[src/rtl/alu_seq_pkg.sv]
// Shared types and instruction-field layout for the ALU sequencer.
package alu_seq_pkg;

  typedef enum logic [2:0] {
    StIdle,
    StFetch,
    StDecode,
    StCheck,
    StExec,
    StHalt,
    StError
  } seq_state_e;

  localparam logic [1:0] MODE_RR = 2'b00;
  localparam logic [1:0] MODE_RI = 2'b01;
  localparam logic [1:0] MODE_IR = 2'b10;
  localparam logic [1:0] MODE_II = 2'b11;

  localparam int unsigned OPC_HI     = 39;
  localparam int unsigned OPC_LO     = 34;
  localparam int unsigned MODE_HI    = 33;
  localparam int unsigned MODE_LO    = 32;
  localparam int unsigned REG1_HI    = 31;
  localparam int unsigned REG1_LO    = 24;
  localparam int unsigned REG2_RR_HI = 23;
  localparam int unsigned REG2_RR_LO = 16;
  localparam int unsigned REG2_IR_HI = 15;
  localparam int unsigned REG2_IR_LO = 8;
  localparam int unsigned IMM1_HI    = 31;
  localparam int unsigned IMM1_LO    = 16;
  localparam int unsigned IMM2_RI_HI = 23;
  localparam int unsigned IMM2_RI_LO = 8;
  localparam int unsigned IMM2_II_HI = 15;
  localparam int unsigned IMM2_II_LO = 0;

  localparam logic [5:0] MOV_OPCODE_DEFAULT = 6'h1F;

  typedef struct packed {
    logic [5:0]  opcode;
    logic [1:0]  mode;
    logic [7:0]  op1_addr;
    logic [7:0]  op2_addr;
    logic [15:0] op1_imm;
    logic [15:0] op2_imm;
  } dec_fields_t;

  // Fields not used by the instruction's mode decode to zero.
  function automatic dec_fields_t decode_instr(input logic [39:0] instr);
    dec_fields_t d;
    d        = '0;
    d.opcode = instr[OPC_HI:OPC_LO];
    d.mode   = instr[MODE_HI:MODE_LO];
    case (d.mode)
      MODE_RR: begin
        d.op1_addr = instr[REG1_HI:REG1_LO];
        d.op2_addr = instr[REG2_RR_HI:REG2_RR_LO];
      end
      MODE_RI: begin
        d.op1_addr = instr[REG1_HI:REG1_LO];
        d.op2_imm  = instr[IMM2_RI_HI:IMM2_RI_LO];
      end
      MODE_IR: begin
        d.op1_imm  = instr[IMM1_HI:IMM1_LO];
        d.op2_addr = instr[REG2_IR_HI:REG2_IR_LO];
      end
      default: begin
        d.op1_imm  = instr[IMM1_HI:IMM1_LO];
        d.op2_imm  = instr[IMM2_II_HI:IMM2_II_LO];
      end
    endcase
    return d;
  endfunction

endpackage

[src/rtl/reg_scoreboard.sv]
// Tracks which of the 256 registers have ever been written; reads see
// same-cycle writes.
module reg_scoreboard (
  input  logic       clk,
  input  logic       rst,
  input  logic       we,
  input  logic [7:0] waddr,
  input  logic       we2,
  input  logic [7:0] waddr2,
  input  logic [7:0] raddr1,
  input  logic [7:0] raddr2,
  output logic       rvalid1,
  output logic       rvalid2
);

  logic [255:0] valid_q, valid_d;

  always_comb begin
    valid_d = valid_q;
    if (we)  valid_d[waddr]  = 1'b1;
    if (we2) valid_d[waddr2] = 1'b1;
  end

  always_ff @(posedge clk) begin
    if (rst) valid_q <= '0;
    else     valid_q <= valid_d;
  end

  // Reading the next-state vector gives the write bypass for free.
  assign rvalid1 = valid_d[raddr1];
  assign rvalid2 = valid_d[raddr2];

endmodule

[src/rtl/alu_sequencer.sv]
// Fetch/decode/check/execute controller driving the ALU from instruction memory.
// Optional single-step control is enabled by defining SEQ_SINGLE_STEP_EN.
module alu_sequencer
  import alu_seq_pkg::*;
#(
  parameter int unsigned ADDR_W      = 8,
  parameter int unsigned INSTR_W     = 40,
  parameter int unsigned EXEC_CYCLES = 2,
  parameter logic [5:0]  MOV_OPCODE  = MOV_OPCODE_DEFAULT
) (
  input  logic              clk,
  input  logic              rst,
`ifdef SEQ_SINGLE_STEP_EN
  input  logic              step_en,
  input  logic              step,
`endif
  input  logic              start,
  output logic [ADDR_W-1:0] imem_addr,
  output logic              imem_rd_en,
  input  logic [INSTR_W-1:0] imem_data,
  input  logic              imem_valid,
  output logic [5:0]        alu_opcode,
  output logic [1:0]        alu_mode,
  output logic [7:0]        op1_addr,
  output logic [7:0]        op2_addr,
  output logic [15:0]       op1_imm,
  output logic [15:0]       op2_imm,
  output logic              alu_go,
  input  logic              rf_we,
  input  logic              rf_we2,
  input  logic [7:0]        rf_waddr,
  input  logic [7:0]        rf_waddr2,
  output logic              busy,
  output logic              halted,
  output logic              error,
  output logic [7:0]        err_reg,
  output logic [ADDR_W-1:0] pc,
  output logic [ADDR_W:0]   instr_count
);

  localparam int unsigned CntW = (EXEC_CYCLES > 1) ? $clog2(EXEC_CYCLES) : 1;

  seq_state_e  state_q;
  logic [CntW-1:0] exec_cnt_q;
  dec_fields_t dec;
  logic        src1_ok, src2_ok;
  logic        need1, need2, fail1, fail2;
  logic        exec_last;
  logic        step_ok;

`ifdef SEQ_SINGLE_STEP_EN
  assign step_ok = !step_en || step;
`else
  assign step_ok = 1'b1;
`endif

  assign dec       = decode_instr(imem_data);
  assign exec_last = (exec_cnt_q == CntW'(EXEC_CYCLES - 1));

  reg_scoreboard u_scoreboard (
    .clk     (clk),
    .rst     (rst),
    .we      (rf_we),
    .waddr   (rf_waddr),
    .we2     (rf_we2),
    .waddr2  (rf_waddr2),
    .raddr1  (op1_addr),
    .raddr2  (op2_addr),
    .rvalid1 (src1_ok),
    .rvalid2 (src2_ok)
  );

  always_comb begin
    need1 = 1'b0;
    need2 = 1'b0;
    case (alu_mode)
      MODE_RR: begin
        need1 = 1'b1;
        need2 = 1'b1;
      end
      MODE_RI: need1 = (alu_opcode != MOV_OPCODE);
      MODE_IR: need2 = 1'b1;
      default: ;
    endcase
    fail1 = need1 && !src1_ok;
    fail2 = need2 && !src2_ok;
  end

  always_ff @(posedge clk) begin
    if (rst) begin
      state_q     <= StIdle;
      exec_cnt_q  <= '0;
      imem_addr   <= '0;
      imem_rd_en  <= 1'b0;
      alu_opcode  <= '0;
      alu_mode    <= '0;
      op1_addr    <= '0;
      op2_addr    <= '0;
      op1_imm     <= '0;
      op2_imm     <= '0;
      alu_go      <= 1'b0;
      busy        <= 1'b0;
      halted      <= 1'b0;
      error       <= 1'b0;
      err_reg     <= '0;
      pc          <= '0;
      instr_count <= '0;
    end else begin
      alu_go <= 1'b0;
      unique case (state_q)
        StIdle: begin
          if (start) begin
            pc          <= '0;
            instr_count <= '0;
            imem_addr   <= '0;
            imem_rd_en  <= 1'b1;
            busy        <= 1'b1;
            state_q     <= StFetch;
          end
        end
        StFetch: begin
          if (step_ok) begin
            imem_rd_en <= 1'b0;
            state_q    <= StDecode;
          end
        end
        StDecode: begin
          if (!imem_valid) begin
            busy    <= 1'b0;
            halted  <= 1'b1;
            state_q <= StHalt;
          end else begin
            alu_opcode <= dec.opcode;
            alu_mode   <= dec.mode;
            op1_addr   <= dec.op1_addr;
            op2_addr   <= dec.op2_addr;
            op1_imm    <= dec.op1_imm;
            op2_imm    <= dec.op2_imm;
            state_q    <= StCheck;
          end
        end
        StCheck: begin
          if (fail1 || fail2) begin
            error   <= 1'b1;
            busy    <= 1'b0;
            err_reg <= fail1 ? op1_addr : op2_addr;
            state_q <= StError;
          end else begin
            alu_go     <= 1'b1;
            exec_cnt_q <= '0;
            state_q    <= StExec;
          end
        end
        StExec: begin
          if (exec_last) begin
            instr_count <= instr_count + 1'b1;
            // Last address ends the program rather than wrapping to 0.
            if (&pc) begin
              busy    <= 1'b0;
              halted  <= 1'b1;
              state_q <= StHalt;
            end else begin
              pc         <= pc + 1'b1;
              imem_addr  <= pc + 1'b1;
              imem_rd_en <= 1'b1;
              state_q    <= StFetch;
            end
          end else begin
            exec_cnt_q <= exec_cnt_q + 1'b1;
          end
        end
        StHalt, StError: ;
        default: state_q <= StIdle;
      endcase
    end
  end

endmodule

[config.mk]
export PLATFORM = ihp-sg13g2
export DESIGN_NAME = alu_sequencer
export DESIGN_NICKNAME = d
export VERILOG_FILES = /design/src/rtl/alu_seq_pkg.sv /design/src/rtl/reg_scoreboard.sv /design/src/rtl/alu_sequencer.sv
export SDC_FILE = /design/constraint.sdc
export NUM_CORES = 1
export LEC_CHECK = 0
export BUFFER_PORTS_ARGS = -buffer_cell sg13g2_buf_2
export CAP_MARGIN = 20
export CORE_ASPECT_RATIO = 0.7
export CORE_MARGIN = 20
export CORE_UTILIZATION = 45
export DETAILED_ROUTE_END_ITERATION = 8
export PLACE_DENSITY_LB_ADDON = 0.3
export SLEW_MARGIN = 15
export SYNTH_ARGS = -nofsm -noshare
export SYNTH_HDL_FRONTEND = slang
export SYNTH_HIERARCHICAL = 1
export SYNTH_SLANG_ARGS = --single-unit
[constraint.sdc]
create_clock -name clk -period 2.8 [get_ports clk]
set_input_delay 0.42 -clock clk [delete_from_list [all_inputs] [get_ports clk]]
set_output_delay 0.42 -clock clk [all_outputs]
set_load 0.1 [all_outputs]
# [After elaboration in Yosys (flattened, before gate mapping)]
# Cells that the tools add are included.
[word_totals] n_memories=0 register_bits=346 ram_bits=0 inputBits=62 out_inout_bits=94 rom_bits=0 word_cells=125 latch_bits=0
[op_classes] order_cmp=6 bitwise=4 add_sub_neg=3 div=0 reduce_logical=30 mul=0 n_mux=47 shifts=0 eq_ne=18
[ops] cell="256-bit 2-to-1 mux" n=2
[ops] cell="256-bit OR" n=2
[ops] cell="8-bit 2-to-1 mux" n=5
[ops] cell="8-bit by 9-bit < comparator with 1-bit output (second input constant)" n=4
[ops] cell="16-bit one-hot mux with 2 select lines" n=1
[ops] cell="8-bit one-hot mux with 2 select lines" n=2
[ops] cell="1-bit 2-to-1 mux" n=18
[ops] cell="9-bit 2-to-1 mux" n=2
[ops] cell="3-bit one-hot mux with 6 select lines" n=1
[ops] cell="9-bit one-hot mux with 2 select lines" n=1
[ops] cell="1-bit binary-select mux with 8-bit select" n=2
[ops] cell="1-bit demux with 8-bit select" n=2
[ops] cell="8-bit by 1-bit >= comparator with 1-bit output (second input constant)" n=2
[ops] cell="16-bit 2-to-1 mux" n=1
[ops] cell="2-bit != test (second input constant)" n=7
[ops] cell="3-bit 2-to-1 mux" n=4
[ops] cell="4-bit AND reduction" n=3
[ops] cell="2-bit OR reduction" n=5
[ops] cell="9-bit by 1-bit adder with 9-bit output (second input constant)" n=1
[ops] cell="3-bit equality test (second input constant)" n=3
[ops] cell="8-bit by 1-bit adder with 8-bit output (second input constant)" n=1
[ops] cell="8-bit AND reduction" n=1
[ops] cell="3-bit by 2-bit equality test with 1-bit output (second input constant)" n=2
[ops] cell="6-bit by 5-bit != test with 1-bit output (second input constant)" n=1
[ops] cell="other kinds (20)" n=35

# [Longest topological paths before layout]
# Gate-level depths: netlist of the first run.
[logic_depth] ltp_word=15 ltp_mapped=20 depth_no_buf=15

# [By module]
# The synthesis of the first run kept the hierarchy.
[modules_own_cells] module="reg_scoreboard" seq_area_each_um2=12541.1 instances=1 area_per_inst_um2=30729.1 cells_per_inst=1763
[modules_own_cells] module="alu_sequencer" seq_area_each_um2=4409.0 instances=1 area_per_inst_um2=8258.1 cells_per_inst=504

# [Worst setup path before layout of the first run]
# OpenSTA, ideal clock, no wires.
[synth_timing] kind="input port to flip-flop" from="input rf_waddr[5]" to="register err_reg[0]" arrival_time_ns=2.428 path_stages=20 required_time_ns=2.681 setup_time_ns=0.119 path_slack_ns=0.253 n_path_buf=5 cell_sequence="buf_8 or2_1 buf_8 nor3_2 buf_8 buf_8 a221oi_1 mux2_1 mux4_1 mux2_1 nand3_1 o21ai_1 o21ai_1 or4_1 or2_1 o21ai_1 nor2b_1 buf_1 a21oi_1 a21o_1"
[synth_via] elab_chain_len=14 word_cells_on_any_way=20 cone_classes="order compare (2); mux (9); bitwise (2); reduce/logical (7)"
[synth_rtl] element="from (decl)" line="alu_sequencer.sv:31" source="input logic [7:0] rf_waddr,"
[synth_rtl] element="8-bit by 9-bit < comparator with 1-bit output (implied by the code) / 8-bit by 1-bit >= comparator with 1-bit output (equally long branches)" line="reg_scoreboard.sv:20" source="if (we) valid_d[waddr] = 1'b1;"
[synth_rtl] element="1-bit logical AND (implied by the code)" line="reg_scoreboard.sv:20"
[synth_rtl] element="1-bit 2-to-1 mux (implied by the code)" line="reg_scoreboard.sv:20"
[synth_rtl] element="1-bit demux with 8-bit select *" line="reg_scoreboard.sv:20"
[synth_rtl] element="256-bit OR (no source line) *"
[synth_rtl] element="256-bit 2-to-1 mux *" line="reg_scoreboard.sv:20"
[synth_rtl] element="256-bit OR (no source line)"
[synth_rtl] element="256-bit 2-to-1 mux *" line="reg_scoreboard.sv:21" source="if (we2) valid_d[waddr2] = 1'b1;"
[synth_rtl] element="1-bit binary-select mux with 8-bit select *" line="reg_scoreboard.sv:30" source="assign rvalid1 = valid_d[raddr1];"
[synth_rtl] element="1-bit 2-to-1 mux (implied by the code) *" line="reg_scoreboard.sv:30"
[synth_rtl] element="net src1_ok" line="alu_sequencer.sv:46" source="logic src1_ok, src2_ok;"
[synth_rtl] element="1-bit zero test *" line="alu_sequencer.sv:85" source="fail1 = need1 && !src1_ok;"
[synth_rtl] element="1-bit logical AND *" line="alu_sequencer.sv:85"
[synth_rtl] element="1-bit logical OR" line="alu_sequencer.sv:143" source="if (fail1 || fail2) begin"
[synth_rtl] element="2-bit AND reduction (no source line)"
[synth_rtl] element="to (signal assigned)" line="alu_sequencer.sv:146" source="err_reg <= fail1 ? op1_addr : op2_addr;"
[synth_rtl] element="to (decl)" line="alu_sequencer.sv:36" source="output logic [7:0] err_reg,"
# The timed path passes the listed nets; every way through them passes the cells marked *. The select of a mux whose other input is x is not followed.
# A chain may end at the register's enable or synchronous reset.

# [Worst setup path in the final report of the first run]
[layout_timing] from="input rf_we2" to="register exec_cnt_q"
[layout_via] elab_chain_len=8 word_cells_on_any_way=12 cone_classes="eq/ne (1); mux (5); reduce/logical (6)"
[layout_rtl] element="from (decl)" line="alu_sequencer.sv:30" source="input logic rf_we2,"
[layout_rtl] element="256-bit 2-to-1 mux" line="reg_scoreboard.sv:21"
[layout_rtl] element="1-bit binary-select mux with 8-bit select" line="reg_scoreboard.sv:31" source="assign rvalid2 = valid_d[raddr2];"
[layout_rtl] element="1-bit 2-to-1 mux (implied by the code)" line="reg_scoreboard.sv:31"
[layout_rtl] element="net src2_ok" line="alu_sequencer.sv:46"
[layout_rtl] element="1-bit zero test" line="alu_sequencer.sv:86" source="fail2 = need2 && !src2_ok;"
[layout_rtl] element="1-bit logical AND" line="alu_sequencer.sv:86"
[layout_rtl] element="1-bit logical OR" line="alu_sequencer.sv:143"
[layout_rtl] element="2-bit != test (no source line)"
[layout_rtl] element="2-bit AND reduction (no source line)"
[layout_rtl] element="to (signal assigned)" line="alu_sequencer.sv:169" source="exec_cnt_q <= exec_cnt_q + 1'b1;"
[layout_rtl] element="to (decl)" line="alu_sequencer.sv:44" source="logic [CntW-1:0] exec_cnt_q;"
# The timed path passes the listed nets, and every way through them passes these cells. The select of a mux whose other input is x is not followed.

==> impl_metrics.yaml, run 1 <==
timing:
  max_clock_freq_mhz: 362.1
  finalHoldViolCount: 0
  hold_ws_ps: 291.6
  slew_headroom_pct: 77.68
  worstMarginPinSlew_ps: 559.7
  fin_ws_ps: 38.52
  min_period_over_period_pct: 98.62
  setup_tns_ps: 0
  finalSetupViolCount: 0
  slew_viol_final: 0
  layout_min_cycle_time_ps: 2761
  final.setup_skew_ps: 12.66
  fanout_violations: 0
worst_hold_path:
  hp-start: "op1_imm[5]"
  hold_end: "op1_imm[5]"
  holdCritPathClass: "reg2reg"
  worstHoldPathCells: 2
global_route:
  grt_first_pass_wirelength_mm: 180.4
  grt_pass1_vias: 22419
  grtUsageTotal_pct: 14.35
  grt-ovfl-total: 0
  antenna_found_initial: 0
  grt_max_degree: 9
die:
  die_h_um: 286.3
  initial_core_util_pct: 45.87
  tapCellCount: 0
  num_rows: 64
  pin_count: 156
  die_w_um: 391.8
  die-area_sq_um: 112200
  core_sq_um: 85000
power:
  fin_total_pwr_mw: 13.18
  max-vdd-ir-drop_mv: 6.055
  leakagePower_nw: 2501
  p_per_area_nw_per_um2: 264.1
critical_path:
  r2r_start: "op2_addr[2]"
  crit_type: "in2reg"
  arrival_ps: 2900
  rr_worst_depth: 18
  critPathLaunchType: "input port"
  path_max_fanout: 4
  rrSetupSlack_ps: 80
  cp.required_ps: 2940
  worstSetupEndpointType: "flop"
  rr_endpoint: "err_reg[5]"
layout:
  fin_area_sq_um: 49910
  antenna_cells: 0
  final_core_util_pct: 58.72
  top_register: "u_scoreboard/valid_q"
  drive_above_1_share_pct: 15.54
  largest_register_ff_count: 256
  finalNonFillerCells: 3385
  biggestRegsByFlops: "u_scoreboard/valid_q x256, op1_imm x16, op2_imm x16"
  area_growth_pct: 28.01
  nNetsFinal: 3444
  fillers: 4547
yosys:
  ys_seq_elements: 346
  synth_compound_area_share_pct: 15.99
  syn_avg_cell_area_sq_um: 17.20
  yosys.area.top_type: "dfrbpq_1"
  ys_top_cells_by_area: "dfrbpq_1 43%, a221oi_1 10%, nor2_1 8.6%"
  ys_seq_area_share_pct: 43.48
  syn_inst: 2267
  ys_warn_count: 4
  post-synth-top-count-cell: "nor2_1"
  synthSimpleGateAreaFrac_pct: 19.77
  synth_cell_types: 38
  synth_comb_area_leader: "simple AND/OR/NAND/NOR gates"
  synth-xor-area-share_pct: 0.3351
  yosys-top-cells-count: "460 x nor2_1, 346 x dfrbpq_1, 268 x a221oi_1"
  synth_top_area_share_pct: 43.48
  syn_area_sq_um: 38990
  muxShareOfSynthArea_pct: 9.554
  ys.flop_type: "dfrbpq_1"
cts:
  clk_path_buf_depth: 3
  cts_tree: "built"
  clkTransAtPathRegs_ps: 20
  htreeDepth: 3
  cts_buffers: 53
  clk_latency_ps: 290
  cts.sinks: 346
  ctsHoldBuffers: 0
  cts-root-buf: "buf_16"
routing:
  viasPerCell: 6.749
  dr_wl_metal4_mm: 10.99
  wire_per_inst_um: 37.89
  drt_iter0_drc: 2364
  first_pass_iters: 5
  ant_nets: 0
  metal2_length_mm: 52.18
  dr_wl_metal3_mm: 61.76
  drc_errors: 0
  finalWirelength_mm: 128.2
  num_vias: 22847
  highest_layer: "Metal5"
placement:
  place_ws_ps: -482.9
  placed_cells_incl_taps: 3285
  place_area_sq_um: 46640
  hpwlAfterDp_mm: 103.6
  gp_congestion: 0.6295
  port_buffers: 155
run_status:
  status: "finished, final reports clean"
flow_run:
  drv_cap: 0
[per-layer routing]
| metal | up-vias | GRT usage (%) |
|---|---|---|
| Metal1 | 10500 | - |
| Metal5 | - | 0.9282 |
| Metal4 | 185 | 1.321 |
| Metal3 | 1584 | 25.85 |
| Metal2 | 10578 | 29.63 |
[layout make-up]
class	count	area, sq um	share of cell area (%)
sequential	346	16950	33.96
tie	346	2511	5.031
inverter	26	143.3	0.2872
multi-input combinational	1587	18010	36.08
timing repair buffer	1022	9671	19.38
clock buffer	58	2631	5.271
[placed cells by master, fill, tap and decap left out, drive strengths merged, types with 45 or more instances in the layout]
cell,count
o21ai,53
nor2,466
nor3,66
a22oi,66
dfrbpq,346
buf,1080
a21oi,98
nor2b,45
mux2,94
a221oi,268
nand2,127
mux4,53
tiehi,346
nand3,67
[worst max-delay path, stage by stage]
cell,delay (ps)
buf_2,70
buf_1,70
nand3_1,40
buf_4,110
nor2_2,50
buf_2,160
a221oi_1,230
buf_1,130
mux2_1,120
nor3_1,50
nor3_1,150
a21oi_1,110
nor4_2,220
buf_2,130
nand3b_1,80
o21ai_1,90
o21ai_1,170
nand2b_1,160
buf_1,110
buf_1,70
a221oi_1,140
[what timing repair did]
action                     4_1_cts  5_1_grt
gates resized for setup          5       48
setup buffers                    2       41
pin swaps                        2       56
setup endpoints to repair       11       13
[power by group]
group | internal [mW] | switching, mW
sequential | 6.85 | 0.0707
combinational | 0.565 | 1.10
clock | 3.01 | 1.59
total | 10.4 | 2.75
[cell families (layout without fill, tap and decap cells)]
logic type / Yosys count / in the layout
flip-flops: 346 / 346
multiplexers: 147 / 147
AO/OA/AOI/OAI: 505 / 505
buffers and inverters: 332 / 1106
other: 2 / 346
AND/OR/NAND/NOR: 926 / 926
XOR/XNOR: 9 / 9
[how the worst max path moves through the flow]
stage	start	endpoint	slack (ps)
CTS	rf_waddr2[6]	err_reg[5]	5
detailed placement	rf_waddr2[6]	err_reg[4]	-480
floorplan	rf_waddr[5]	err_reg[0]	250
global route	rf_waddr2[5]	err_reg[2]	-40
finish	rf_we2	exec_cnt_q	40
global placement	rf_waddr2[1]	err_reg[4]	-370
No activity file was read; power rests on OpenSTA's default activity.
==> run 2, diff against run 1 <==
--- a/config.mk
+++ b/config.mk
@@ -11,7 +11,7 @@
 export CORE_MARGIN = 20
 export CORE_UTILIZATION = 45
 export DETAILED_ROUTE_END_ITERATION = 8
-export PLACE_DENSITY_LB_ADDON = 0.3
+export PLACE_DENSITY = 0.6
 export SLEW_MARGIN = 15
 export SYNTH_ARGS = -nofsm -noshare
 export SYNTH_HDL_FRONTEND = slang
==> run 2 against run 1 <==
Net effect: combinational power hardly changed; register-to-register slack better by 40 ps; die area stayed put; final cell count is 0.24% higher; global-route usage is 0.12 points higher; sequential power hardly changed; total power is 0.37% higher; highest routed layer unchanged.
==> impl_metrics.yaml, run 2 (synthesized netlist as in run 1, its figures left out) <==
run_status:
  status: "finished, final reports clean"
layout:
  layout_commonest_cell: "buf_1"
  top_register: "u_scoreboard/valid_q"
  finalNonFillerCells: 3393
  antenna_cells: 0
  mostFrequentLayoutCells: "613 x buf_1, 443 x nor2_1, 346 x dfrbpq_1, 346 x tiehi, 268 x a221oi_1"
  biggestRegsByFlops: "u_scoreboard/valid_q x256, op1_imm x16, op2_imm x16"
  drive_above_1_share_pct: 16.09
  nNetsFinal: 3452
  final_core_util_pct: 59.00
  area_growth_pct: 28.63
  largest_register_ff_count: 256
  fillers: 4559
timing:
  finalSetupViolCount: 0
  min_period_over_period_pct: 99.90
  hold_ws_ps: 288.5
  fin_ws_ps: 2.803
  finalHoldViolCount: 0
  fanout_violations: 0
  slew_viol_final: 0
  final.setup_skew_ps: 8.122
  max_clock_freq_mhz: 357.5
  rsz0062_at_grt: "yes"
  layout_min_cycle_time_ps: 2797
  slew_headroom_pct: 76.84
  setup_tns_ps: 0
  worstMarginPinSlew_ps: 580.7
critical_path:
  critPathLaunchType: "input port"
  path_buf_inv: 7
  slowest_stage: "a221oi_1"
  rr_endpoint: "err_reg[1]"
  rrSetupSlack_ps: 120
  arrival_ps: 2970
  cpLargestDelayFamily: "simple AND/OR/NAND/NOR gates"
  worstSetupEndpointType: "flop"
  crit_type: "in2reg"
  cpMostUsedCell: "o21ai_1"
  path_max_fanout: 5
  path_cells: "buf_16, buf_16, nand3b_1, buf_4, buf_8, nor2_2, buf_1, a221oi_1, nor3_2, nor3_2, nand3_1, mux2_1, o21ai_1, buf_2, o21ai_1, or4_1, or2_1, o21ai_1, nor2b_2, buf_8, a21oi_2, a21o_1"
  r2r_start: "op2_addr[1]"
  slowest_delay_ps: 250
  rr_worst_depth: 17
  cp.required_ps: 2970
global_route:
  antenna_found_initial: 0
  grt_max_degree: 9
  grt_first_pass_wirelength_mm: 181.1
  grt_pass1_vias: 22254
  grt-ovfl-total: 0
  grtUsageTotal_pct: 14.47
die:
  die_w_um: 391.8
  tapCellCount: 0
  initial_core_util_pct: 45.87
  pin_count: 156
  core_sq_um: 85000
  num_rows: 64
  die_h_um: 286.3
  die-area_sq_um: 112200
placement:
  placed_cells_incl_taps: 3295
  gp_congestion: 0.6229
  hpwlAfterDp_mm: 103.9
  port_buffers: 155
  place_ws_ps: -472.1
worst_hold_path:
  holdCritPathClass: "reg2reg"
  hp-start: "imem_rd_en"
  hold_end: "imem_rd_en"
  worstHoldPathCells: 2
cts:
  clkTransAtPathRegs_ps: 30
  ctsHoldBuffers: 0
  htreeDepth: 3
  clk_path_buf_depth: 3
  cts.sinks: 346
  cts_buffers: 53
  cts_tree: "built"
  clk_latency_ps: 290
  cts-root-buf: "buf_16"
routing:
  drt_iter0_drc: 2136
  num_vias: 22557
  viasPerCell: 6.648
  drc_errors: 0
  wire_per_inst_um: 37.97
  finalWirelength_mm: 128.8
  ant_nets: 0
  first_pass_iters: 5
power:
  p_per_area_nw_per_um2: 263.8
  max-vdd-ir-drop_mv: 10.62
  leakagePower_nw: 2489
flow_run:
  drv_cap: 0
run 2: cell count changes in the layout (fill, tap and decap cells not counted), sizes merged:
cell	change
buf	+8
run 2: power breakdown:
| part | switching, mW | total [mW] | internal [mW] |
|---|---|---|---|
| registers | 0.0731 | 6.92 | 6.85 |
| clock network | 1.61 | 4.62 | 3.01 |
| logic | 1.11 | 1.69 | 0.581 |
| total | 2.79 | 13.2 | 10.4 |
run 2: layout make-up:
| class | instances | area [sq um] | share of cell area, % |
|---|---|---|---|
| Timing Repair Buffer | 1030 | 9905 | 19.75 |
| Sequential cell | 346 | 16950 | 33.80 |
| Tie cell | 346 | 2511 | 5.007 |
| Inverter | 26 | 145.2 | 0.2894 |
| Clock buffer | 58 | 2631 | 5.246 |
| Multi-Input combinational cell | 1587 | 18010 | 35.91 |
run 2: worst max path at each step:
stage	slack, ps	end	start	depth (start not counted)
floorplan	250	err_reg[0]	rf_waddr[5]	20
global placement	-440	err_reg[2]	rf_waddr[3]	17
detailed placement	-470	err_reg[1]	rf_waddr[3]	17
CTS	10	err_reg[1]	rf_waddr[1]	20
global route	-60	err_reg[4]	rf_waddr[3]	21
finish	3	err_reg[1]	rf_waddr[3]	22
run 2: stage by stage:
stage	cell area, sq um	power (mW)
after floorplan	41490	8.129
after global placement	46710	8.562
after detailed placement	46710	8.574
after CTS	49380	13.14
after global routing	50150	13.49
final	50150	13.23
run 2: routing by layer:
| metal | track usage (%) | routed length [um] |
|---|---|---|
| Metal2 | 29.78 | 53210 |
| Metal3 | 26.79 | 63860 |
| Metal4 | 1.196 | 9858 |
| Metal5 | 0.3918 | 1904 |
run 2: timing repair:
action / 4_1_cts / 5_1_grt
pin swaps: 1 / 46
setup buffers: 1 / 40
endpoints found under the setup margin: 12 / 13
resized for setup: 5 / 56
run 2: worst register-to-register path, delay by kind of cell, from the launching register on:
kind,cells,stage delay (ps)
buf+inv,5,820
compound gates,7,710
simple gates,5,670
flops,1,360
==> run 3, diff against run 2 <==
--- a/config.mk
+++ b/config.mk
@@ -5,11 +5,13 @@
 export SDC_FILE = /design/constraint.sdc
 export NUM_CORES = 1
 export LEC_CHECK = 0
+export ABC_AREA = 1
 export BUFFER_PORTS_ARGS = -buffer_cell sg13g2_buf_2
 export CAP_MARGIN = 20
 export CORE_ASPECT_RATIO = 0.7
 export CORE_MARGIN = 20
 export CORE_UTILIZATION = 45
+export CTS_BUF_LIST = sg13g2_buf_2
 export DETAILED_ROUTE_END_ITERATION = 8
 export PLACE_DENSITY = 0.6
 export SLEW_MARGIN = 15
==> run 3 against run 2 <==
Net effect: critical endpoint unchanged; total power is 2.1% higher; combinational power is 140% higher; hold slack worse by 180 ps; the flow now finishes with violations (max-fanout violations); critical path type is now reg2reg.
==> impl_metrics.yaml, run 3 <==
cts:
  cts.sinks: 346
  cts_setup_buffers: 0
  cts_tree: "built"
  htreeDepth: 4
  clkTransAtPathRegs_ps: 60
  clk_path_buf_depth: 3
  clk_latency_ps: 610
  cts-root-buf: "buf_2"
  cts_buffers: 101
routing:
  viasPerCell: 6.347
  ant_nets: 0
  finalWirelength_mm: 139.0
  first_pass_iters: 5
  drc_errors: 0
  wire_per_inst_um: 33.72
  num_vias: 26158
  drt_iter0_drc: 2113
die:
  tapCellCount: 0
  initial_core_util_pct: 45.97
  pin_count: 156
  die_w_um: 420.4
  die_h_um: 306.3
  die-area_sq_um: 128800
  core_sq_um: 99150
  num_rows: 69
critical_path:
  slowest_stage: "dfrbpq_1"
  path_cells: "inv_1, buf_4, buf_1, nand3_1, nand3_1, nand3_1, nand3_1, nand3_1, nand2_1, nand2_2, nand2_2, nand2_2, nand2_2, nand2b_1, nand2_1, nand2_1, inv_1, buf_2, buf_1, a21oi_1"
  slowest_delay_ps: 320
  worstSetupEndpointType: "flop"
  crit_type: "reg2reg"
  arrival_ps: 3080
  critPathLaunchType: "flop"
  path_max_fanout: 6
  cpMostUsedCell: "nand3_1"
  cp.required_ps: 3250
global_route:
  grtUsageTotal_pct: 13.66
  grt_max_degree: 17
  grt_first_pass_wirelength_mm: 200.3
  antenna_found_initial: 1
  grt_pass1_vias: 25688
  grt-ovfl-total: 0
yosys:
  ys_seq_area_share_pct: 37.19
  muxShareOfSynthArea_pct: 0
  synth_compound_area_share_pct: 12.42
  ys_top_cells_by_area: "dfrbpq_1 37%, nand3_1 17%, nand2_1 7.3%"
  synthSimpleGateAreaFrac_pct: 34.92
  post-synth-top-count-cell: "nand3_1"
  yosys.area.top_type: "dfrbpq_1"
  synth_top_area_share_pct: 37.19
  ys_warn_count: 4
  synth_cell_types: 31
  syn_area_sq_um: 45580
  syn_inst: 3200
  ys_seq_elements: 346
  syn_avg_cell_area_sq_um: 14.24
  ys.flop_type: "dfrbpq_1"
  synth_comb_area_leader: "simple AND/OR/NAND/NOR gates"
  synth-xor-area-share_pct: 0.03185
  yosys-top-cells-count: "840 x nand3_1, 456 x nand2_1, 346 x dfrbpq_1"
power:
  leakagePower_nw: 3224
  fin_total_pwr_mw: 13.51
  p_per_area_nw_per_um2: 264.0
  max-vdd-ir-drop_mv: 5.775
placement:
  placed_cells_incl_taps: 3915
  gp_congestion: 0.5603
  place_ws_ps: -192.0
  hpwlAfterDp_mm: 108.3
  port_buffers: 155
  place_area_sq_um: 49200
layout:
  layout_commonest_cell: "nand3_1"
  final_core_util_pct: 51.62
  largest_register_ff_count: 256
  mostFrequentLayoutCells: "840 x nand3_1, 456 x nand2_1, 346 x dfrbpq_1, 346 x tiehi, 346 x buf_2"
  antenna_cells: 0
  seq_area_sq_um: 16950
  top_register: "u_scoreboard/valid_q"
  nNetsFinal: 4118
  fin_area_sq_um: 51180
  area_growth_pct: 12.29
  biggestRegsByFlops: "u_scoreboard/valid_q x256, op1_imm x16, op2_imm x16"
  drive_above_1_share_pct: 21.18
  fillers: 5988
  finalNonFillerCells: 4121
  multi_input_area_sq_um: 21590
run_status:
  violations: "max-fanout violations"
  status: "finished with violations"
timing:
  slew_headroom_pct: 83.96
  setup_tns_ps: 0
  min_period_over_period_pct: 93.89
  final.setup_skew_ps: 47.52
  finalHoldViolCount: 0
  fin_ws_ps: 171.1
  slew_viol_final: 0
  layout_min_cycle_time_ps: 2629
  worstMarginPinSlew_ps: 402.1
  max_clock_freq_mhz: 380.4
  hold_ws_ps: 109.7
  finalSetupViolCount: 0
  fanout_violations: 1
flow_run:
  drv_cap: 0
worst_hold_path:
  holdCritPathClass: "in2reg"
-- run 3: cell families (layout without fill, tap and decap cells) --
logic type | after synthesis | count (layout)
AND/OR/NAND/NOR | 1802 | 1802
AO/OA/AOI/OAI | 543 | 543
buffers and inverters | 506 | 1083
flip-flops | 346 | 346
other | 2 | 346
XOR/XNOR | 1 | 1
-- run 3: final timing paths --
| check | startpoint | endpoint | slack [ps] | depth (start not counted) |
|---|---|---|---|---|
| setup / recovery | op2_addr[0] | err_reg[1] | 170 | 20 |
| hold / removal | imem_data[4] | op2_imm[4] | 110 | 3 |
| setup reg to reg | op2_addr[0] | err_reg[1] | 170 | 20 |
| hold reg to reg | imem_rd_en | imem_rd_en | 300 | 2 |
-- run 3: power by group --
group,switching (mW),internal [mW]
Sequential,0.163,6.94
Clock,1.46,0.857
Combinational,2.90,1.19
-- run 3: what timing repair did --
action,CTS,global route
endpoints found under the setup margin,3,7
cloned,0,0
hold buffers,15,23
hold endpoints to repair,15,26
gates resized for setup,1,3
-- run 3: metal layers --
metal	up-vias	GRT usage [%]	wire, um
Metal5	-	0.1414	733
Metal4	68	0.7054	10460
Metal3	1504	24.48	67820
Metal2	12088	29.84	59950
Metal1	12498	-	-
-- run 3: critical path, delay by kind of cell, from the launching register on --
kind	cells	cell delay, ps
AOI/OAI and AO/OA	1	90
DFF	1	320
buffers and inverters	6	860
and+or+nand+nor	13	1190
-- run 3: layout make-up --
type	instances	area share, %
multi-input combinational	2346	42.19
sequential	346	33.12
timing repair buffer	725	14.90
tie	346	4.906
inverter	190	2.244
clock buffer	113	2.003
clock inverter	55	0.6416
